The PDK used here is IHP SG13G2 with a modified .lib file: the timing, capacitance and power values were changed, while the .lef, .gds and wire RC files are unchanged. All results below are for the modified .lib, and differ from what the original PDK gives.

[config.mk]
export PLATFORM = ihp-sg13g2
export DESIGN_NAME = bus_timeout_ctrl
export DESIGN_NICKNAME = d
export VERILOG_FILES = /design/src/rtl/bus_timeout_ctrl_pkg.sv /design/src/rtl/bus_timeout_ctrl.sv
export SDC_FILE = /design/constraint.sdc
export NUM_CORES = 1
export LEC_CHECK = 0
export BUFFER_PORTS_ARGS = -buffer_cell sg13g2_buf_2
export CAP_MARGIN = 20
export CELL_PAD_IN_SITES_DETAIL_PLACEMENT = 1
export CELL_PAD_IN_SITES_GLOBAL_PLACEMENT = 1
export CORE_MARGIN = 20
export CORE_UTILIZATION = 35
export CTS_BUF_LIST = sg13g2_buf_4
export DETAILED_ROUTE_END_ITERATION = 10
export LIB_FILES = /design/modified/sg13g2_stdcell_typ_1p20V_25C.lib
export PLACE_DENSITY_LB_ADDON = 0.1
export SYNTH_ARGS = -nofsm -noshare
export SYNTH_HDL_FRONTEND = slang
export SYNTH_SLANG_ARGS = --single-unit
export TNS_END_PERCENT = 100
[constraint.sdc]
create_clock -name cpuclk -period 3.35 [get_ports cpuclk]
set_input_delay 0.8375 -clock cpuclk [delete_from_list [all_inputs] [get_ports cpuclk]]
set_output_delay 0.8375 -clock cpuclk [all_outputs]
set_load 0.02 [all_outputs]
[src/rtl/bus_timeout_ctrl_pkg.sv]
// Shared definitions for the 68000 bus-error watchdog: widths, register bit map, FSM states.
package bus_timeout_ctrl_pkg;

  localparam int unsigned LIMIT_W = 10;
  localparam int unsigned ADDR_W  = 23;
  localparam int unsigned FC_W    = 3;
  localparam int unsigned CTRL_W  = 16;

  // ctrl_in bit positions (also used by the bus_ctrl decode)
  localparam int unsigned CTRL_EN_BIT    = 15;
  localparam int unsigned CTRL_CLR_BIT   = 14;
  localparam int unsigned CTRL_INTEN_BIT = 13;

  // status_out bit positions
  localparam int unsigned STAT_EN_BIT    = 15;
  localparam int unsigned STAT_INTEN_BIT = 13;
  localparam int unsigned STAT_FAULT_BIT = 12;
  localparam int unsigned STAT_OVR_BIT   = 11;
  localparam int unsigned STAT_FWR_BIT   = 10;

  typedef enum logic [1:0] {
    ST_IDLE  = 2'd0,
    ST_COUNT = 2'd1,
    ST_BERR  = 2'd2,
    ST_TERM  = 2'd3
  } state_t;

  // Snapshot of a bus cycle: address, function code, write flag (1 = write)
  typedef struct packed {
    logic [ADDR_W-1:0] addr;
    logic [FC_W-1:0]   fc;
    logic              wr;
  } cycle_info_t;

endpackage

[src/rtl/bus_timeout_ctrl.sv]
// Bus-error watchdog: asserts berr_n when a CPU bus cycle outlives the programmed limit,
// records the first faulting cycle and raises a level interrupt.
module bus_timeout_ctrl
  import bus_timeout_ctrl_pkg::*;
#(
  parameter logic [LIMIT_W-1:0] LIMIT_DEFAULT = LIMIT_W'(255)
) (
  input  logic              cpuclk,
  input  logic              rst_n,
  input  logic              as_n,
  input  logic              dtack_n,
  input  logic              vpa_n,
  input  logic              bg_n,
  input  logic [ADDR_W-1:0] cpu_addrbus,
  input  logic [FC_W-1:0]   cpu_fc,
  input  logic              wr_n,
  input  logic [CTRL_W-1:0] ctrl_in,
  input  logic              ctrl_wr_n,
  output logic [CTRL_W-1:0] status_out,
  output logic [ADDR_W-1:0] fault_addr,
  output logic [FC_W-1:0]   fault_fc,
  output logic              berr_n,
  output logic              berr_int_n
);

  state_t             r_state;
  state_t             w_state_nxt;
  logic [LIMIT_W-1:0] r_cnt;
  logic [LIMIT_W-1:0] r_limit;
  logic               r_en;
  logic               r_int_en;
  logic               r_fault;
  logic               r_ovr;
  logic               r_berr_n;
  logic               r_berr_int_n;
  cycle_info_t        r_shadow;
  cycle_info_t        r_fault_info;

  logic               w_start;
  logic               w_commit;
  logic               w_cfg_wr;
  logic               w_clr;
  logic               w_cnt_last;
  logic               w_fault_eff;
  logic               w_unused_ctrl;

  assign w_cfg_wr      = ~ctrl_wr_n;
  assign w_clr         = w_cfg_wr & ctrl_in[CTRL_CLR_BIT];
  assign w_cnt_last    = (r_limit != '0) && (r_cnt == (r_limit - LIMIT_W'(1)));
  // A clear on the commit edge is applied first, so the new fault is treated as the first one
  assign w_fault_eff   = r_fault & ~w_clr;
  assign w_unused_ctrl = ^ctrl_in[12:10];

  // State register
  always_ff @(posedge cpuclk or negedge rst_n) begin
    if (!rst_n) r_state <= ST_IDLE;
    else        r_state <= w_state_nxt;
  end

  // Next-state logic with cycle-start and fault-commit strobes
  always_comb begin
    w_state_nxt = r_state;
    w_start     = 1'b0;
    w_commit    = 1'b0;
    unique case (r_state)
      ST_IDLE: begin
        if (r_en && !as_n && bg_n) begin
          w_state_nxt = ST_COUNT;
          w_start     = 1'b1;
        end
      end
      ST_COUNT: begin
        if (as_n)                     w_state_nxt = ST_IDLE;
        else if (!dtack_n || !vpa_n)  w_state_nxt = ST_TERM;
        else if (!r_en)               w_state_nxt = ST_IDLE;
        else if (w_cnt_last) begin
          w_state_nxt = ST_BERR;
          w_commit    = 1'b1;
        end
      end
      ST_BERR: if (as_n) w_state_nxt = ST_IDLE;
      ST_TERM: if (as_n) w_state_nxt = ST_IDLE;
      default: w_state_nxt = ST_IDLE;
    endcase
  end

  // Cycle-length counter, saturating in case the limit is lowered mid-cycle
  always_ff @(posedge cpuclk or negedge rst_n) begin
    if (!rst_n) begin
      r_cnt <= '0;
    end else if (w_start) begin
      r_cnt <= '0;
    end else if (r_state == ST_COUNT && w_state_nxt == ST_COUNT && r_cnt != '1) begin
      r_cnt <= r_cnt + LIMIT_W'(1);
    end
  end

  // Shadow capture of the cycle being watched
  always_ff @(posedge cpuclk or negedge rst_n) begin
    if (!rst_n)       r_shadow <= '0;
    else if (w_start) r_shadow <= {cpu_addrbus, cpu_fc, ~wr_n};
  end

  // Configuration register
  always_ff @(posedge cpuclk or negedge rst_n) begin
    if (!rst_n) begin
      r_en     <= 1'b0;
      r_int_en <= 1'b0;
      r_limit  <= LIMIT_DEFAULT;
    end else if (w_cfg_wr) begin
      r_en     <= ctrl_in[CTRL_EN_BIT];
      r_int_en <= ctrl_in[CTRL_INTEN_BIT];
      r_limit  <= ctrl_in[LIMIT_W-1:0];
    end
  end

  // Fault status and interrupt; a commit overrides a same-edge clear
  always_ff @(posedge cpuclk or negedge rst_n) begin
    if (!rst_n) begin
      r_fault      <= 1'b0;
      r_ovr        <= 1'b0;
      r_berr_int_n <= 1'b1;
      r_fault_info <= '0;
    end else begin
      if (w_clr) begin
        r_fault      <= 1'b0;
        r_ovr        <= 1'b0;
        r_berr_int_n <= 1'b1;
      end
      if (w_commit) begin
        if (!w_fault_eff) begin
          r_fault      <= 1'b1;
          r_fault_info <= r_shadow;
        end else begin
          r_ovr <= 1'b1;
        end
        if (r_int_en) r_berr_int_n <= 1'b0;
      end
    end
  end

  // Bus error drive follows the BERR state, registered
  always_ff @(posedge cpuclk or negedge rst_n) begin
    if (!rst_n) r_berr_n <= 1'b1;
    else        r_berr_n <= (w_state_nxt != ST_BERR);
  end

  assign status_out = {r_en, 1'b0, r_int_en, r_fault, r_ovr, r_fault_info.wr, r_limit};
  assign fault_addr = r_fault_info.addr;
  assign fault_fc   = r_fault_info.fc;
  assign berr_n     = r_berr_n;
  assign berr_int_n = r_berr_int_n;

endmodule

[ihp-sg13g2_excerpts/config.mk]
# Excerpt of ihp-sg13g2/config.mk
# The design's config.mk overrides what is set with ?=.
export DONT_USE_CELLS += \
sg13g2_lgcp_1 \
sg13g2_sighold \
sg13g2_slgcp_1 \
sg13g2_dfrbp_2
export IO_PLACER_V ?= Metal2
export IO_PLACER_H ?= Metal3
export MIN_ROUTING_LAYER    ?= Metal2
export MAX_ROUTING_LAYER    ?= Metal5
[ihp-sg13g2_excerpts/tech.lef]
# Excerpt of ihp-sg13g2/lef/sg13g2_tech.lef
LAYER Metal1
  TYPE ROUTING ;
  DIRECTION HORIZONTAL ;
  PITCH 0.42 ;
  WIDTH 0.16 ;
END Metal1
LAYER Metal2
  TYPE ROUTING ;
  DIRECTION VERTICAL ;
  PITCH 0.48 ;
  WIDTH 0.20 ;
END Metal2
LAYER Metal3
  TYPE ROUTING ;
  DIRECTION HORIZONTAL ;
  PITCH 0.42 ;
  WIDTH 0.20 ;
END Metal3
LAYER Metal4
  TYPE ROUTING ;
  DIRECTION VERTICAL ;
  PITCH 0.48 ;
  WIDTH 0.20 ;
END Metal4
LAYER Metal5
  TYPE ROUTING ;
  DIRECTION HORIZONTAL ;
  PITCH 0.42 ;
  WIDTH 0.20 ;
END Metal5
# Excerpt of ihp-sg13g2/lef/sg13g2_stdcell.lef
SITE CoreSite
  CLASS CORE ;
  SIZE 0.48 BY 3.78 ;
END CoreSite
[ihp-sg13g2_excerpts/setRC.tcl]
# Excerpt of ihp-sg13g2/setRC.tcl
# Resistance in kohm and capacitance in pF, per um of wire. Final timing uses extracted values instead.
set_layer_rc -layer Metal2 -resistance 2.53519E-03 -capacitance 1.69121E-04
set_layer_rc -layer Metal3 -resistance 1.54329E-03 -capacitance 1.82832E-04
set_layer_rc -layer Metal4 -resistance 6.31424E-04 -capacitance 1.66454E-04
set_layer_rc -layer Metal5 -resistance 6.84051E-04 -capacitance 8.57431E-05
set_wire_rc -signal -resistance 2.07259E-03 -capacitance 1.73072E-04
set_wire_rc -clock -resistance 2.48603E-03 -capacitance 1.44812E-04
[ihp-sg13g2_excerpts/modified/cells.lib]
/* Modified .lib (not the original IHP SG13G2 values) */
/* An excerpt, not the whole library; the values are the modified ones that the flow read. Cells:
   for some kinds of gate, the type with the most total area after synthesis of the first run. Some
   cells of the worst setup path after layout of the first run are included. Some of that path's
   arcs have their delay table, with only the index points near the path's slews and loads. Where
   several tables fit an arc's edges, the slowest sets its delay; tables that set no delay on this
   path are left out. Further tables are examples, with their first few index points only. Other
   cells, attributes and tables are omitted. */
/* /design/modified/sg13g2_stdcell_typ_1p20V_25C.lib (modified) */
library (sg13g2_stdcell_typ_1p20V_25C) {
  delay_model : table_lookup;
  capacitive_load_unit (1,pf);
  leakage_power_unit : "1pW";
  time_unit : "1ns";
  voltage_unit : "1V";
  nom_voltage : 1.2;
  power_lut_template (POWER_7x7ds1) {
    variable_1 : input_transition_time;
    variable_2 : total_output_net_capacitance;
  }
  lu_table_template (TIMING_DELAY_7x7ds1) {
    variable_1 : input_net_transition;
    variable_2 : total_output_net_capacitance;
  }
  power_lut_template (passive_POWER_7x1ds1) {
    variable_1 : input_transition_time;
  }
  cell (sg13g2_a21oi_1) {
    area : 9.072;
    cell_leakage_power : 147.675;
    pin (Y) {
      direction : "output";
      function : "!((A1*A2)+B1)";
      max_capacitance : 0.3;
    }
    pin (A1) {
      direction : "input";
      capacitance : 0.00364684;
    }
    pin (A2) {
      direction : "input";
      capacitance : 0.00368988;
    }
    pin (B1) {
      direction : "input";
      capacitance : 0.00348273;
    }
  }
  cell (sg13g2_a221oi_1) {
    area : 14.5152;
    pin (Y) {
      direction : "output";
      function : "!((A1*A2)+(B1*B2)+C1)";
      max_capacitance : 0.3;
      timing () {
        related_pin : "A2";
        timing_sense : negative_unate;
        timing_type : combinational;
        when : "(A1 * B1 * !B2 * !C1)";
        cell_rise (TIMING_DELAY_7x7ds1) {
          index_1 ("0.0186, 0.0966, 0.174");
          index_2 ("0.001, 0.0234");
          values ( \
            "0.0972692, 0.260989", \
            "0.122088, 0.286838", \
            "0.138949, 0.306042" \
          );
        }
      }
    }
    pin (A1) {
      direction : "input";
      capacitance : 0.00358953;
    }
    pin (A2) {
      direction : "input";
      capacitance : 0.00363299;
    }
    pin (B1) {
      direction : "input";
      capacitance : 0.00353868;
    }
    pin (B2) {
      direction : "input";
      capacitance : 0.00365491;
    }
    pin (C1) {
      direction : "input";
      capacitance : 0.00345564;
    }
  }
  cell (sg13g2_and4_1) {
    area : 14.5152;
    cell_leakage_power : 209.634;
    pin (X) {
      direction : "output";
      function : "(A*B*C*D)";
      max_capacitance : 0.3;
      timing () {
        related_pin : "B";
        timing_sense : positive_unate;
        timing_type : combinational;
        cell_rise (TIMING_DELAY_7x7ds1) {
          index_1 ("0.0186, 0.0966, 0.174");
          index_2 ("0.001, 0.0234, 0.039");
          values ( \
            "0.119928, 0.198149, 0.240417", \
            "0.147623, 0.226112, 0.268824", \
            "0.169726, 0.249589, 0.292474" \
          );
        }
      }
    }
    pin (A) {
      direction : "input";
      capacitance : 0.00324658;
    }
    pin (B) {
      direction : "input";
      capacitance : 0.00341923;
    }
    pin (C) {
      direction : "input";
      capacitance : 0.00341293;
    }
    pin (D) {
      direction : "input";
      capacitance : 0.00342384;
    }
  }
  cell (sg13g2_buf_1) {
    area : 7.2576;
    cell_leakage_power : 103.698;
    pin (X) {
      direction : "output";
      function : "A";
      max_capacitance : 0.3;
      timing () {
        related_pin : "A";
        timing_sense : positive_unate;
        timing_type : combinational;
        cell_fall (TIMING_DELAY_7x7ds1) {
          index_1 ("0.174, 0.3294, 0.6408");
          index_2 ("0.0648, 0.108");
          values ( \
            "0.194647, 0.26757", \
            "0.218279, 0.291226", \
            "0.25064, 0.323333" \
          );
        }
      }
    }
    pin (A) {
      direction : "input";
      capacitance : 0.00294241;
    }
  }
  cell (sg13g2_dfrbpq_1) {
    area : 48.9888;
    cell_leakage_power : 566.673;
    pin (Q) {
      direction : "output";
      function : "IQ";
      max_capacitance : 0.3;
      timing () {
        related_pin : "CLK";
        timing_sense : non_unate;
        timing_type : rising_edge;
        cell_rise (TIMING_DELAY_7x7ds1) {
          index_1 ("0.0186, 0.0966, 0.174");
          index_2 ("0.0234, 0.039, 0.0648");
          values ( \
            "0.183891, 0.219844, 0.279496", \
            "0.215553, 0.251601, 0.310956", \
            "0.236757, 0.272797, 0.332143" \
          );
        }
      }
    }
    pin (CLK) {
      direction : "input";
      capacitance : 0.00376676;
      internal_power () {
        rise_power (passive_POWER_7x1ds1) {
          index_1 ("0.0186, 0.0966, 0.174");
          values ( \
            "0.0117096, 0.0113001, 0.0113281" \
          );
        }
      }
    }
    pin (D) {
      direction : "input";
      capacitance : 0.00193068;
    }
    pin (RESET_B) {
      direction : "input";
      capacitance : 0.00691786;
    }
    ff (IQ,IQN) {
      clear : "RESET_B'";
      clocked_on : "CLK";
      next_state : "D";
    }
  }
  cell (sg13g2_inv_1) {
    area : 5.4432;
    cell_leakage_power : 63.0032;
    pin (Y) {
      direction : "output";
      function : "!(A)";
      max_capacitance : 0.3;
      timing () {
        related_pin : "A";
        timing_sense : negative_unate;
        timing_type : combinational;
        cell_rise (TIMING_DELAY_7x7ds1) {
          index_1 ("0.0186, 0.0966, 0.174");
          index_2 ("0.001, 0.0234");
          values ( \
            "0.0166574, 0.0687665", \
            "0.0322651, 0.103177", \
            "0.040062, 0.130434" \
          );
        }
      }
    }
    pin (A) {
      direction : "input";
      capacitance : 0.00335492;
    }
  }
  cell (sg13g2_mux2_1) {
    area : 18.144;
    cell_leakage_power : 275.9;
    pin (X) {
      direction : "output";
      function : "(!S*A0)+(S*A1)";
      max_capacitance : 0.3;
      timing () {
        related_pin : "S";
        timing_sense : negative_unate;
        timing_type : combinational;
        when : "(A0 * !A1)";
        cell_rise (TIMING_DELAY_7x7ds1) {
          index_1 ("0.0186, 0.0966, 0.174, 0.3294");
          index_2 ("0.001, 0.0234");
          values ( \
            "0.108628, 0.173716", \
            "0.139931, 0.205116", \
            "0.159399, 0.224559", \
            "0.18703, 0.252251" \
          );
        }
      }
      internal_power () {
        related_pin : "S";
        rise_power (POWER_7x7ds1) {
          index_1 ("0.0186, 0.0966");
          index_2 ("0.001, 0.0234");
          values ( \
            "0.00825986, 0.00860621", \
            "0.00817674, 0.00850552" \
          );
        }
      }
    }
    pin (A0) {
      direction : "input";
      capacitance : 0.00322544;
    }
    pin (A1) {
      direction : "input";
      capacitance : 0.00334615;
    }
    pin (S) {
      direction : "input";
      capacitance : 0.00585836;
    }
  }
  cell (sg13g2_nand2_1) {
    area : 7.2576;
    cell_leakage_power : 64.184;
    pin (Y) {
      direction : "output";
      function : "!(A*B)";
      max_capacitance : 0.3;
      internal_power () {
        related_pin : "B";
        rise_power (POWER_7x7ds1) {
          index_1 ("0.0186, 0.0966, 0.174");
          index_2 ("0.001, 0.0234, 0.039");
          values ( \
            "0.00210997, 0.00226955, 0.00224286", \
            "0.00194495, 0.00212231, 0.00212793", \
            "0.00207079, 0.0020556, 0.00209574" \
          );
        }
      }
    }
    pin (A) {
      direction : "input";
      capacitance : 0.00386715;
    }
    pin (B) {
      direction : "input";
      capacitance : 0.00399068;
    }
  }
  cell (sg13g2_nand3_1) {
    area : 9.072;
    pin (Y) {
      direction : "output";
      function : "!(A*B*C)";
      max_capacitance : 0.3;
      timing () {
        related_pin : "B";
        timing_sense : negative_unate;
        timing_type : combinational;
        cell_fall (TIMING_DELAY_7x7ds1) {
          index_1 ("0.0186, 0.0966, 0.174");
          index_2 ("0.039, 0.0648");
          values ( \
            "0.281644, 0.435409", \
            "0.316535, 0.470481", \
            "0.349713, 0.504202" \
          );
        }
      }
    }
    pin (A) {
      direction : "input";
      capacitance : 0.00385889;
    }
    pin (B) {
      direction : "input";
      capacitance : 0.00403272;
    }
    pin (C) {
      direction : "input";
      capacitance : 0.00399209;
    }
  }
  cell (sg13g2_nor2b_1) {
    area : 9.072;
    cell_leakage_power : 143.284;
    pin (Y) {
      direction : "output";
      function : "!(A+!B_N)";
      max_capacitance : 0.3;
      timing () {
        related_pin : "A";
        timing_sense : negative_unate;
        timing_type : combinational;
        cell_rise (TIMING_DELAY_7x7ds1) {
          index_1 ("0.0186, 0.0966, 0.174");
          index_2 ("0.001, 0.0234, 0.039");
          values ( \
            "0.0275512, 0.131109, 0.20144", \
            "0.0454382, 0.158621, 0.229042", \
            "0.0550807, 0.184706, 0.256237" \
          );
        }
      }
    }
    pin (A) {
      direction : "input";
      capacitance : 0.00283578;
    }
    pin (B_N) {
      direction : "input";
      capacitance : 0.00219795;
    }
  }
  cell (sg13g2_o21ai_1) {
    area : 9.072;
    cell_leakage_power : 107.644;
    pin (Y) {
      direction : "output";
      function : "!((A1+A2)*B1)";
      max_capacitance : 0.3;
      timing () {
        related_pin : "B1";
        timing_sense : negative_unate;
        timing_type : combinational;
        when : "(!A1 * A2)";
        cell_fall (TIMING_DELAY_7x7ds1) {
          index_1 ("0.0186, 0.0966, 0.174");
          index_2 ("0.001, 0.0234, 0.039");
          values ( \
            "0.0369443, 0.151759, 0.229519", \
            "0.0620956, 0.199535, 0.278465", \
            "0.0754514, 0.240376, 0.32466" \
          );
        }
      }
    }
    pin (A1) {
      direction : "input";
      capacitance : 0.00360756;
    }
    pin (A2) {
      direction : "input";
      capacitance : 0.00357444;
    }
    pin (B1) {
      direction : "input";
      capacitance : 0.0034343;
    }
  }
  cell (sg13g2_or3_1) {
    area : 12.7008;
    cell_leakage_power : 151.185;
    pin (X) {
      direction : "output";
      function : "(A+B+C)";
      max_capacitance : 0.3;
      timing () {
        related_pin : "A";
        timing_sense : positive_unate;
        timing_type : combinational;
        cell_rise (TIMING_DELAY_7x7ds1) {
          index_1 ("0.0186, 0.0966");
          index_2 ("0.001, 0.0234, 0.039");
          values ( \
            "0.0929612, 0.190364, 0.253306", \
            "0.151836, 0.249807, 0.312692" \
          );
        }
      }
    }
    pin (A) {
      direction : "input";
      capacitance : 0.00303525;
    }
    pin (B) {
      direction : "input";
      capacitance : 0.00295733;
    }
    pin (C) {
      direction : "input";
      capacitance : 0.0028116;
    }
  }
  cell (sg13g2_tielo) {
    area : 7.2576;
    cell_leakage_power : 48.0138;
    pin (L_LO) {
      direction : "output";
      function : "0";
    }
  }
  cell (sg13g2_xnor2_1) {
    area : 14.5152;
    cell_leakage_power : 307.732;
    pin (Y) {
      direction : "output";
      function : "!(A^B)";
      max_capacitance : 0.3;
      timing () {
        related_pin : "A";
        timing_sense : non_unate;
        timing_type : combinational;
        cell_rise (TIMING_DELAY_7x7ds1) {
          index_1 ("0.0186, 0.0966, 0.174");
          index_2 ("0.001, 0.0234");
          values ( \
            "0.0582038, 0.199464", \
            "0.0876734, 0.233884", \
            "0.105981, 0.263613" \
          );
        }
      }
    }
    pin (A) {
      direction : "input";
      capacitance : 0.00668993;
    }
    pin (B) {
      direction : "input";
      capacitance : 0.00605509;
    }
  }
}
(results with the modified .lib)
* Cells and area after synthesis of the first run, for the excerpt's cell types
** Cells by type
- dfrbpq_1 :: number 82, total area 4017.1 um^2
- mux2_1 :: number 63, total area 1143.1 um^2
- nand2_1 :: number 20, total area 145.2 um^2
- a21oi_1 :: number 15, total area 136.1 um^2
- nor2b_1 :: number 15, total area 136.1 um^2
- inv_1 :: number 19, total area 103.4 um^2
- and4_1 :: number 6, total area 87.1 um^2
- buf_1 :: number 12, total area 87.1 um^2
- xnor2_1 :: number 5, total area 72.6 um^2
- nand3_1 :: number 7, total area 63.5 um^2
- o21ai_1 :: number 7, total area 63.5 um^2
- a221oi_1 :: number 4, total area 58.1 um^2
- or3_1 :: number 2, total area 25.4 um^2
- tielo :: number 1, total area 7.3 um^2
- types not in the excerpt (15) :: number 48, total area 497.1 um^2
- total :: number 306, total area 6642.4 um^2

* Worst setup path after layout of the first run, arc by arc
With extracted wires. A load is pins plus wire; the timer also models wire resistance, so a delay can differ from the table's value at that load.
** Start of the path
- Kind :: register -> register
- Launch clock arrival :: 0.2265 ns
** Arc by arc
- dfrbpq_1 :: pins CLK to Q, transitions rise to rise, input wire delay 0.0000 ns, slew at the input 0.0402 ns, fanout 7, load capacitance 0.0391 pF, cell delay 0.2287 ns
- and4_1 :: pins B to X, transitions rise to rise, input wire delay 0.0004 ns, slew at the input 0.1357 ns, fanout 3, load capacitance 0.0187 pF, cell delay 0.2212 ns
- and4_1 :: pins D to X, transitions rise to rise, input wire delay 0.0003 ns, slew at the input 0.0936 ns, fanout 3, load capacitance 0.0138 pF, cell delay 0.2011 ns
- o21ai_1 :: pins B1 to Y, transitions rise to fall, input wire delay 0.0002 ns, slew at the input 0.0741 ns, fanout 1, load capacitance 0.0049 pF, cell delay 0.0779 ns
- a221oi_1 :: pins A2 to Y, transitions fall to rise, input wire delay 0.0000 ns, slew at the input 0.0641 ns, fanout 2, load capacitance 0.0105 pF, cell delay 0.1814 ns
- and2_2 :: pins A to X, transitions rise to rise, input wire delay 0.0001 ns, slew at the input 0.1580 ns, fanout 7, load capacitance 0.0353 pF, cell delay 0.1868 ns
- nand3_1 :: pins B to Y, transitions rise to fall, input wire delay 0.0007 ns, slew at the input 0.0841 ns, fanout 8, load capacitance 0.0515 pF, cell delay 0.3844 ns
- buf_1 :: pins A to X, transitions fall to fall, input wire delay 0.0019 ns, slew at the input 0.4509 ns, fanout 8, load capacitance 0.0661 pF, cell delay 0.2318 ns
- mux2_1 :: pins S to X, transitions fall to rise, input wire delay 0.0024 ns, slew at the input 0.1597 ns, fanout 1, load capacitance 0.0046 pF, cell delay 0.1664 ns
** End of the path
- Arrival :: 2.1123 ns
- Data required time :: 3.4844 ns
- Path slack :: 1.3721 ns

(results with the modified .lib)
==> results of run 1 <==
==> synth_stat cells <==
cell and count:
sg13g2_xnor2_1 5, sg13g2_nand3b_1 2, sg13g2_nor3_1 2, sg13g2_and2_1 1, sg13g2_a21oi_1 15, sg13g2_buf_1 12
sg13g2_dfrbpq_1 82, sg13g2_a221oi_1 4, sg13g2_or4_1 1, sg13g2_nand2b_1 9, sg13g2_buf_2 1, sg13g2_xor2_1 4
sg13g2_buf_4 1, sg13g2_nor2_1 16, sg13g2_a21o_1 3, sg13g2_buf_8 2, sg13g2_inv_1 19, sg13g2_or3_1 2
sg13g2_and4_1 6, sg13g2_nor2b_1 15, sg13g2_a22oi_1 2, sg13g2_nand2_1 20, sg13g2_mux2_1 63, sg13g2_o21ai_1 7
sg13g2_nor4_1 1, sg13g2_nand4_1 2, sg13g2_tielo 1, sg13g2_nand3_1 7, sg13g2_and2_2 1
==> kinds of logic (layout without fill, tap and decap cells) <==
family                 count (synthesis)  count (layout)  share of synthesized area [%]
buffers and inverters                 35             165                           3.93
XOR/XNOR                               9               9                           1.97
flip-flops                            82              82                           60.5
multiplexers                          63              63                           17.2
AO/OA/AOI/OAI                         31              31                           4.78
AND/OR/NAND/NOR                       85              85                           11.5
other                                  1               1                          0.109
==> per-stage QoR <==
step	power [mW]	instance area [sq um]	hold slack, ns	worst slack [ns]	utilization (%)
global route	2.33	7800	0.276	1.17	43.0
CTS	2.27	7800	0.270	1.32	43.0
floorplan	1.73	6640	0.244	1.54	-
finish	2.24	7800	0.268	1.37	43.0
global placement	1.80	7480	0.258	1.09	41.2
detailed placement	1.80	7480	0.259	1.09	41.2
==> layout make-up <==
class                   instances  area share, %
clock buffers                  17           3.16
tie cells                       1         0.0930
repair buffers                115           12.8
clock inverters                14          0.977
inverters                      19           1.33
multi-input cells             188           30.2
flip-flops and latches         82           51.5
==> path summary, 6_finish.rpt <==
path | slack, ns | from | cells after the start | to
min reg2reg | 0.27 | r_ovr | 2 | r_ovr
min | 0.27 | r_ovr | 2 | r_ovr
max in group asynchronous | 1.83 | rst_n | 5 | r_shadow[26]
min in group asynchronous | 0.77 | rst_n | 1 | berr_int_n
max reg2reg | 1.37 | r_limit[1] | 8 | fault_addr[4]
max | 1.37 | r_limit[1] | 8 | fault_addr[4]
==> cells in the final DEF (no fill, tap or decap), types with 3 or more instances in the layout <==
cell	netlist	layout
sg13g2_mux2_1	63	63
sg13g2_buf_4	1	17
sg13g2_buf_2	1	89
sg13g2_a221oi_1	4	4
sg13g2_nand2_1	20	20
sg13g2_nor2b_1	15	15
sg13g2_a21o_1	3	3
sg13g2_nand2b_1	9	9
sg13g2_a21oi_1	15	15
sg13g2_o21ai_1	7	7
sg13g2_dfrbpq_1	82	82
sg13g2_buf_1	12	26
sg13g2_xnor2_1	5	5
sg13g2_inv_1	19	33
sg13g2_and4_1	6	6
sg13g2_nand3_1	7	7
sg13g2_nor2_1	16	16
sg13g2_xor2_1	4	4
==> worst max-delay path, cell delays in order (launching register included) <==
cell,delay (ns)
sg13g2_dfrbpq_1,0.23
sg13g2_and4_1,0.22
sg13g2_and4_1,0.20
sg13g2_o21ai_1,0.08
sg13g2_a221oi_1,0.18
sg13g2_and2_2,0.19
sg13g2_nand3_1,0.38
sg13g2_buf_1,0.23
sg13g2_mux2_1,0.17
==> sequential cells by signal (all words and copies together) (netlist names), 2 cells and up <==
register	count
r_state	2
r_cnt	10
fault_addr	23
fault_fc	3
r_shadow	27
r_limit	10
==> report_power, final <==
| part | internal, mW | switching, mW |
|---|---|---|
| sequential | 1.56 | 0.0504 |
| clock | 0.172 | 0.284 |
| combinational | 0.0901 | 0.0794 |
| total | 1.83 | 0.414 |
==> routing by layer <==
layer	routed length (um)	track usage, %
Metal2	6140	12.6
Metal3	5890	9.32
Metal5	0	0
Metal4	26	0
==> reports/results.txt, run 1 <==
The post-layout minimum cycle time is 1.98 ns, and the setup-violating endpoint count in the final report is 0. The layout has 1,212 filler cells. Entering global routing, the biggest net connects 17 pins.

The final route contains 2,488 vias. The count of buffers added by post-CTS timing repair for setup was 0; the number of global-route vias before repair was 2,850. The first global-routing pass estimated 19,000 um of wire.

The wire length per cell was 27.7 um. STA classifies the critical path startpoint as a flop. Starting density of the core: 36.6%. The worst relative slew slack is 82.0%, and the proportion of layout cells with a drive suffix above 1 is 24.5%. The die covers 31,600 sq um.

Of all nets on the critical path, the largest fanout is 8. The analysis attributes to cell leakage a power of 564 nW. TritonCTS built the clock tree.

Synthesis produced a netlist with a net count of 356. The quantity of I/O buffers inserted on ports is 89, and the antenna diode count is 0. The net total in the final layout came out at 474. Dividing the detail-routed via count by the number of cells gives 5.71. The share of the Yosys chip area taken by registers is 60.5%. The tools report the combined area of all synthesized cells as 6640 sq um. For this run, design rule violations remaining after detail routing come to 0.

The total wire length after detailed routing came out at 12,100 um. The synthesized design contains 82 register bits. The die is 178 um wide.

The area occupied by multi-input gates was 2360 sq um. Setup repair after global routing left no endpoint under its margin. The tools report the data required time of the critical path as 3.48 ns.

For this design the top-level I/O count stands at 94. Yosys attributes the largest share of cell area to sg13g2_dfrbpq_1 60%, sg13g2_mux2_1 17%, sg13g2_nand2_1 2.2%, sg13g2_a21oi_1 2.0%, sg13g2_nor2b_1 2.0%. The flow ran to the end, but the final reports show violations. The run gives 0 as the count of hold buffers inserted by post-cts repair. Clock tree synthesis inserted a total of 17 buffers. Routability-driven placement finished with a final weighted congestion of 0.513.

The max-fanout violation count was 1. The tree is rooted in a sg13g2_buf_4. The tools report the number of max-slew violations in the final report as 0. After synthesis, the largest area contributor takes up 60.5% of total cell area. The critical path capture point type was a flop. Across the whole layout, storage elements account for 4020 sq um.

The count of warnings emitted by yosys came out at 1. The startpoint-to-endpoint class of the critical path was flop to flop. The total instance count after detailed placement is 405, and the actual transition at the worst max-transition pin is 0.451 ns. Timing would allow up to 506 MHz. The gate count of the mapped netlist was 306. Post-layout instance count excluding filler cells: 436. Type of the tightest min-delay check: flop to flop. After clock tree synthesis, the clock-pin slew on the worst setup and hold paths is 0.04 ns.

For the deepest level of the CTS H-tree, the log shows 4. The number of library cell types mapped by synthesis was 29; the count of clock tree sinks was 82. The logs give 0.00594 ns for the clock skew and 2 for the number of buffers on the longest clock path. The logs give 0 for the number of antenna violations at the first check in global routing and 0 ns for the setup TNS.

IR analysis of the VDD net gives a maximum drop of 0.00181 V. The pre-antenna-repair detailed-routing pass consisted of 4 iterations. The power density over cell area is 287 nW/um^2, and the half-perimeter wire length of the detailed placement result is 9400 um. The run gives 35 as the site row count. The library cell with the largest summed area after synthesis is sg13g2_dfrbpq_1. The checks that failed: max-fanout violations. The tools report the final hold violation count as 0.

The floorplan step defined a core boundary enclosing 18,200 sq um. Global routing consumed, over all layers together, 5.39% of the routing resources. The vertical extent of the die was 178 um; the endpoint arrival time on the critical path was 2.11 ns. The worst-skew pair later-pin latency is 0.23 ns, and the synthesis-to-layout area growth is 17.5%.

The post-route fraction of the period consumed by the critical path is 59.0%, and the number of violations reported at the end of detailed-routing iteration 0 is 95. Once detail routing completed, the nets flagged for antenna violations numbered 0. Dividing the synthesized area by the synthesized cell count gives 21.7 sq um.

The run gives 0 as the max-capacitance violation count. Global routing finished with a remaining overflow of 0. Gates resized during post-CTS repair numbered 0. The number of tap cells added at floorplan came out at 0.
Note: power is estimated with default switching activity, not from simulation.
==> run 2, diff against run 1 <==
Clock period 3.35 ns to 2.1 ns, I/O delays scaled along.
(results with the modified .lib)
==> run 2 against run 1 <==
Against the previous run: the run still ends with max-fanout violations unresolved; sequential share of layout area down 0.21 points; count of clock-buffer cells in the layout unchanged; total power up 60%; non-clock buffer count up 4; die area unchanged; design area up 0.42%; sequential cell count unchanged; global-route usage up 0.13 points; clock power up 60%; critical endpoint is now fault_addr[1]; largest power group unchanged.
==> reports/results.txt, run 2 (same netlist as run 1, synthesis figures left out) <==
The flow ran to the end, but the final reports show violations. Violated checks: max-fanout violations (unchanged). The tools report the area of the die as 31,600 sq um (unchanged).

Endpoint arrival time on the critical path: 1.88 ns (was 2.11 ns). Number of buffers added by the clock tree synthesis step: 17 (unchanged). The power density over cell area is 457 nW/um^2 (was 287 nW/um^2), and the total wire length after detailed routing is 12,400 um (was 12,100 um). The tools report the max-fanout violation count as 1 (unchanged). Footprint of the flip-flops and latches: 4020 sq um (unchanged). The CTS clock-pin slew for the worst setup and hold paths is 0.04 ns (about the same).

The number of buffers on the longest clock path is 2 (unchanged). For the final hold violation count, the log shows 0 (unchanged). Critical Path, Cell by Cell: and4_1 -> and4_1 -> o21ai_1 -> a221oi_1 -> and2_2 -> nand3_1 -> buf_1 -> buf_1 -> mux2_1 (was and4_1 -> and4_1 -> o21ai_1 -> a221oi_1 -> and2_2 -> nand3_1 -> buf_1 -> mux2_1). The antenna diode count was 0 (unchanged); the synthesis-to-layout area growth was 18.0% (was 17.5%). The cell class contributing the biggest share of worst-path delay is simple AND/OR/NAND/NOR gates (unchanged).

The overall routing resource usage came out at 5.52% (was 5.39%). The leakage dissipation came out at 566 nW (was 564 nW). The final core utilization is 43.1% (was 43.0%), and the area occupied by multi-input gates is 2360 sq um (unchanged).

The run gives 0 (unchanged) as the post-cts resize count. Critical path capture point type: a flop (unchanged). Half-perimeter wire length of the detailed placement result: 9640 um (was 9400 um). The count of clock tree sinks was 82 (unchanged); the routability congestion estimate from global placement was 0.513 (about the same). The tools report the max-capacitance violation count as 0 (unchanged).

The largest fanout on the critical path came out at 8 (unchanged). The count of hold buffers inserted by post-cts repair was 0 (unchanged); the proportion of layout cells with a drive suffix above 1 was 24.8% (was 24.5%). Register name with the most flops: r_shadow (unchanged). The type of the tightest min-delay check is flop to flop (unchanged). The run gives 4 (unchanged) as the number of iterations in the first detailed-routing pass.

The run gives 0.00640 ns (was 0.00594 ns) as the clock skew. The count of filler cells inserted in the layout was 1,200 (was 1,212); the number of tap cells added at floorplan was 0 (unchanged). The most common library cell in the layout ignoring fill and taps was sg13g2_buf_2 (unchanged). The peak clock frequency supported by timing was 570 MHz (was 506 MHz).

The post-route DRC violation count is 0 (unchanged), and the post-route fraction of the period consumed by the critical path is 83.6% (was 59.0%). TritonCTS built the clock tree. The slowest cell on the critical path was sg13g2_dfrbpq_1 (was sg13g2_nand3_1). The tools report the setup-violating endpoint count in the final report as 0 (unchanged).

For the setup TNS, the log shows 0 ns (unchanged). Startpoint kind of the worst setup timing path: a flop (unchanged). The count of buffer and inverter cells on the critical path works out to 2 (was 1). The number of antenna violations at the first check in global routing is 0 (unchanged). Most used cells in the layout excluding fill and tap cells: 91 x sg13g2_buf_2, 82 x sg13g2_dfrbpq_1, 63 x sg13g2_mux2_1 (was 89 x sg13g2_buf_2, 82 x sg13g2_dfrbpq_1, 63 x sg13g2_mux2_1). The run gives 94 (unchanged) as the I/O pin count. Setup repair after global routing left no endpoint under its margin. The logs give 4 (unchanged) for the deepest level of the CTS H-tree and 17 (unchanged) for the pin count of the biggest net entering global routing. The number of flip-flops in the largest register was 27 (unchanged).

The pre-CTS worst setup slack was 0.276 ns (was 1.09 ns). The startpoint-to-endpoint class of the critical path is flop to flop (unchanged). The average vias per placed instance is 5.59 (was 5.71). Master cell of the clock root buffer: sg13g2_buf_4 (unchanged).

Count of vias placed by the detailed router: 2,461 (was 2,488). The final worst-path setup slack came out at 0.344 ns (was 1.37 ns). The horizontal extent of the die was 178 um (unchanged). The global-route wire length before repair is 19,500 um (was 19,000 um).

The total congestion overflow after global routing is 0 (unchanged). The site row count is 35 (unchanged). For the number of global-route vias before repair, the log shows 2,847 (was 2,850). The net total in the final layout was 478 (was 474); the data required time of the critical path was 2.22 ns (was 3.48 ns). For the peak supply drop, the log shows 0.00532 V (was 0.00181 V). The antenna violation net count after detailed routing is 0 (unchanged), and the core box area is 18,200 sq um (unchanged). The actual transition at the worst max-transition pin is 0.375 ns (was 0.451 ns), and the worst relative slew slack is 85.0% (was 82.0%). Vertical extent of the die: 178 um (unchanged).

The wire length per cell came out at 28.1 um (was 27.7 um). For the number of max-slew violations in the final report, the log shows 0 (unchanged). The delay of the slowest cell on the worst path was 0.22 ns (was 0.38 ns); the post-layout minimum cycle time was 1.76 ns (was 1.98 ns). The quantity of I/O buffers inserted on ports is 89 (unchanged). The logs give 0.22 ns (was 0.23 ns) for the worst-skew pair later-pin latency and 80 (was 95) for the number of violations reported at the end of detailed-routing iteration 0. The starting density of the core is 36.6% (unchanged). Count of buffers added by post-CTS timing repair for setup: 0 (unchanged).
==> run 2: cell count changes in the layout (fill, tap and decap cells not counted), sizes merged <==
cell	before	now
buf	132	136
==> run 2: layout make-up <==
type                    instances  area share (%)
clock buffers                  17            3.15
flip-flops and latches         82            51.3
inverters                      19            1.32
tie cells                       1          0.0926
clock inverters                14           0.972
multi-input cells             188            30.1
repair buffers                119            13.1
==> run 2: through the flow <==
stage,hold WS [ns],std cells,total power [mW],area [sq um]
CTS,0.271,440,3.62,7840
detailed placement,0.260,409,2.88,7510
finish,0.270,440,3.58,7840
global placement,0.258,409,2.87,7510
floorplan,0.244,306,2.76,6640
global route,0.284,440,3.72,7840
==> run 2: final timing paths <==
kind,from,endpoint,slack (ns),cells after the start
worst min-delay path,r_ovr,r_ovr,0.27,2
worst min register to register,r_ovr,r_ovr,0.27,2
worst max register to register,r_limit[1],fault_addr[1],0.34,9
max in group asynchronous,rst_n,r_shadow[25],1.10,4
worst max-delay path,r_limit[1],fault_addr[1],0.34,9
min in group asynchronous,rst_n,berr_int_n,0.49,1
==> run 2: tightest hold or removal path, stage by stage (launching register included) <==
cell and delay (ns):
sg13g2_dfrbpq_1 0.15, sg13g2_nand2_1 0.04, sg13g2_o21ai_1 0.05
==> run 2: where the power goes <==
group          internal, mW  switching [mW]
logic                 0.145           0.127
clock network         0.275           0.453
registers              2.50          0.0838
total                  2.92           0.664
==> run 2: layer usage <==
metal	track usage [%]	wire length (um)
Metal2	13.5	6670
Metal3	9.10	5710
Metal4	0	7
Metal5	0	0
==> run 3, diff against run 2 <==
Clock period 2.1 ns to 1.5 ns, I/O delays scaled along.
(results with the modified .lib)
==> run 3 against run 2 <==
Against the previous run: the flow still finishes with violations (max-fanout violations); combinational power grew 47%; clock skew grew 0.0023 ns; non-clock buffer count grew 15; via count grew 4.1%; worst hold slack lost 0.0093 ns; cell count grew 3.4%; largest cell class unchanged.
==> reports/results.txt, run 3 (same netlist as run 1, synthesis figures left out) <==
The slowest cell on the critical path was sg13g2_and4_1 (was sg13g2_dfrbpq_1). The logs give 0.0536 ns (was 0.344 ns) for the final worst-path setup slack and 0.00540 V (was 0.00532 V) for the peak supply drop. The logs give 1 (unchanged) for the max-fanout violation count and 101 (was 80) for the number of violations reported at the end of detailed-routing iteration 0.

The type of the tightest min-delay check was input pin to flop (was flop to flop). The quantity of I/O buffers inserted on ports came out at 89 (unchanged). The run gives 0 (unchanged) as the total congestion overflow after global routing. The count of clock tree sinks was 82 (unchanged). The post-route worst hold slack was 0.261 ns (was 0.270 ns); the number of max-slew violations in the final report was 0 (unchanged). The startpoint kind of the worst setup timing path was a flop (unchanged). The actual transition at the worst max-transition pin was 0.222 ns (was 0.375 ns); the antenna diode count was 0 (unchanged). The antenna violation net count after detailed routing came out at 0 (unchanged).

Violated checks: max-fanout violations (unchanged). For the pre-CTS worst setup slack, the log shows 0.0410 ns (was 0.276 ns). The register name with the most flops is r_shadow (unchanged). The run finished, with violations left. The average vias per placed instance is 5.63 (was 5.59).

The clock skew is 0.00871 ns (was 0.00640 ns), and the count of vias placed by the detailed router is 2,563 (was 2,461). TritonCTS built the clock tree. The footprint of the flip-flops and latches was 4020 sq um (about the same); the leakage dissipation was 556 nW (was 566 nW). The post-route fraction of the period consumed by the critical path is 96.4% (was 83.6%). The wire length per cell was 27.4 um (was 28.1 um); the number of tap cells added at floorplan was 0 (unchanged). Startpoint-to-endpoint class of the critical path: flop to flop (unchanged).

For the I/O pin count, the log shows 94 (unchanged). Most used cells in the layout excluding fill and tap cells: 102 x sg13g2_buf_2, 79 x sg13g2_dfrbpq_1, 63 x sg13g2_mux2_1 (was 91 x sg13g2_buf_2, 82 x sg13g2_dfrbpq_1, 63 x sg13g2_mux2_1). The area occupied by multi-input gates is 2360 sq um (about the same), and the cell area reported after detailed placement is 7650 sq um (was 7510 sq um). The proportion of layout cells with a drive suffix above 1 was 27.9% (was 24.8%). The post-layout minimum cycle time is 1.45 ns (was 1.76 ns). The number of iterations in the first detailed-routing pass was 4 (unchanged). Critical Path, Cell by Cell: and4_1 -> and4_1 -> or3_1 -> a221oi_1 -> a221oi_1 -> buf_2 -> buf_1 -> nand2_1 -> o21ai_1 (was and4_1 -> and4_1 -> o21ai_1 -> a221oi_1 -> and2_2 -> nand3_1 -> buf_1 -> buf_1 -> mux2_1). The synthesis-to-layout area growth came out at 20.4% (was 18.0%).

For the data required time of the critical path, the log shows 1.61 ns (was 2.22 ns). For the worst relative slew slack, the log shows 91.1% (was 85.0%). The critical path capture point type is a flop (unchanged).

The total power draw was 5.03 mW (was 3.58 mW); the post-route cell area was 8000 sq um (was 7840 sq um). For the final hold violation count, the log shows 0 (unchanged). The run gives 5870 um (was 5710 um) as the routed length on Metal3. The tools report the setup-violating endpoint count in the final report as 0 (unchanged).

Routability congestion estimate from global placement: 0.513 (unchanged). The post-route DRC violation count is 0 (unchanged), and the number of buffers on the longest clock path is 2 (unchanged). The starting density of the core is 36.6% (unchanged), and the peak clock frequency supported by timing is 691 MHz (was 570 MHz). The total wire length after detailed routing was 12,500 um (was 12,400 um); the horizontal extent of the die was 178 um (unchanged).

The global-route wire length before repair was 19,200 um (was 19,500 um). The count of hold buffers inserted by post-cts repair is 0 (unchanged). For the half-perimeter wire length of the detailed placement result, the log shows 9730 um (was 9640 um). The endpoint arrival time on the critical path was 1.56 ns (was 1.88 ns); the overall routing resource usage was 5.44% (was 5.52%). The number of global-route vias before repair is 2,833 (was 2,847), and the number of antenna violations at the first check in global routing is 0 (unchanged).

The power density over cell area is 628 nW/um^2 (was 457 nW/um^2). The site row count is 35 (unchanged). The length of routed Metal4 wiring was 7 um (unchanged). For the net total in the final layout, the log shows 493 (was 478). Most common library cell in the layout ignoring fill and taps: sg13g2_buf_2 (unchanged).

Max-capacitance violation count: 0 (unchanged). The number of flip-flops in the largest register works out to 27 (unchanged). The count of filler cells inserted in the layout is 1,206 (was 1,200), and the number of buffers added by the clock tree synthesis step is 17 (unchanged).

For the deepest level of the CTS H-tree, the log shows 4 (unchanged). The vertical extent of the die is 178 um (unchanged), and the CTS clock-pin slew for the worst setup and hold paths is 0.04 ns (about the same). The area of the die came out at 31,600 sq um (unchanged). The pin count of the biggest net entering global routing is 17 (unchanged). The largest fanout on the critical path is 7 (was 8), and the delay of the slowest cell on the worst path is 0.20 ns (was 0.22 ns). The run gives 0.23 ns (was 0.22 ns) as the worst-skew pair later-pin latency. For the core box area, the log shows 18,200 sq um (unchanged). The master cell of the clock root buffer is sg13g2_buf_4 (unchanged).

The setup TNS is 0 ns (unchanged), and the wire length on Metal2 is 6600 um (was 6670 um).
## run 3: critical path, delay by kind of cell, from the launching register on
kind / cells / cell delay, ns
AO/OA/AOI/OAI: 3 / 0.34
buffers and inverters: 2 / 0.24
flip-flops: 1 / 0.16
AND/OR/NAND/NOR: 4 / 0.61
## run 3: what timing repair did
| action | 4_1_cts | 5_1_grt |
|---|---|---|
| endpoints found under the hold margin | 0 | 0 |
| setup buffers | 0 | 1 |
| setup endpoints to repair | 0 | 30 |
| resized for setup | 0 | 7 |
## run 3: final timing paths
check / start / endpoint / slack [ns] / cells after the start
worst max-delay path: r_limit[2] / r_cnt[1] / 0.05 / 9
worst min-delay path: as_n / r_state[1] / 0.26 / 2
worst max register to register: r_limit[2] / r_cnt[1] / 0.05 / 9
worst min register to register: r_shadow[14] / fault_addr[10] / 0.27 / 1
max in group asynchronous: rst_n / r_shadow[26] / 0.75 / 3
min in group asynchronous: rst_n / r_shadow[10] / 0.33 / 1
## run 3: metal layers
metal / up-vias / part of all wire (%) / track usage [%]
Metal2: 1161 / 53 / 13.1
Metal4: 0 / 0.056 / 0
Metal3: 3 / 47 / 9.15
Metal5: - / 0 / 0
Metal1: 1399 / - / -
## run 3: power breakdown
| part | internal [mW] | switching (mW) |
|---|---|---|
| Combinational | 0.209 | 0.189 |
| Sequential | 3.50 | 0.112 |
| Clock | 0.385 | 0.634 |
## run 3: area by class of cell
class / count / share of cell area [%]
flip-flops and latches: 82 / 50.3
multi-input cells: 188 / 29.5
repair buffers: 134 / 14.7
clock buffers: 17 / 3.09
inverters: 19 / 1.29
clock inverters: 14 / 0.953
tie cells: 1 / 0.0908
## run 3: through the flow
| step | utilization (%) | std cells |
|---|---|---|
| 2_1_floorplan | - | 306 |
| 3_3_place_gp | 42.1 | 423 |
| 3_5_place_dp | 42.1 | 423 |
| 4_1_cts | 43.9 | 454 |
| 5_1_grt | 44.0 | 455 |
| 6_report | 44.0 | 455 |
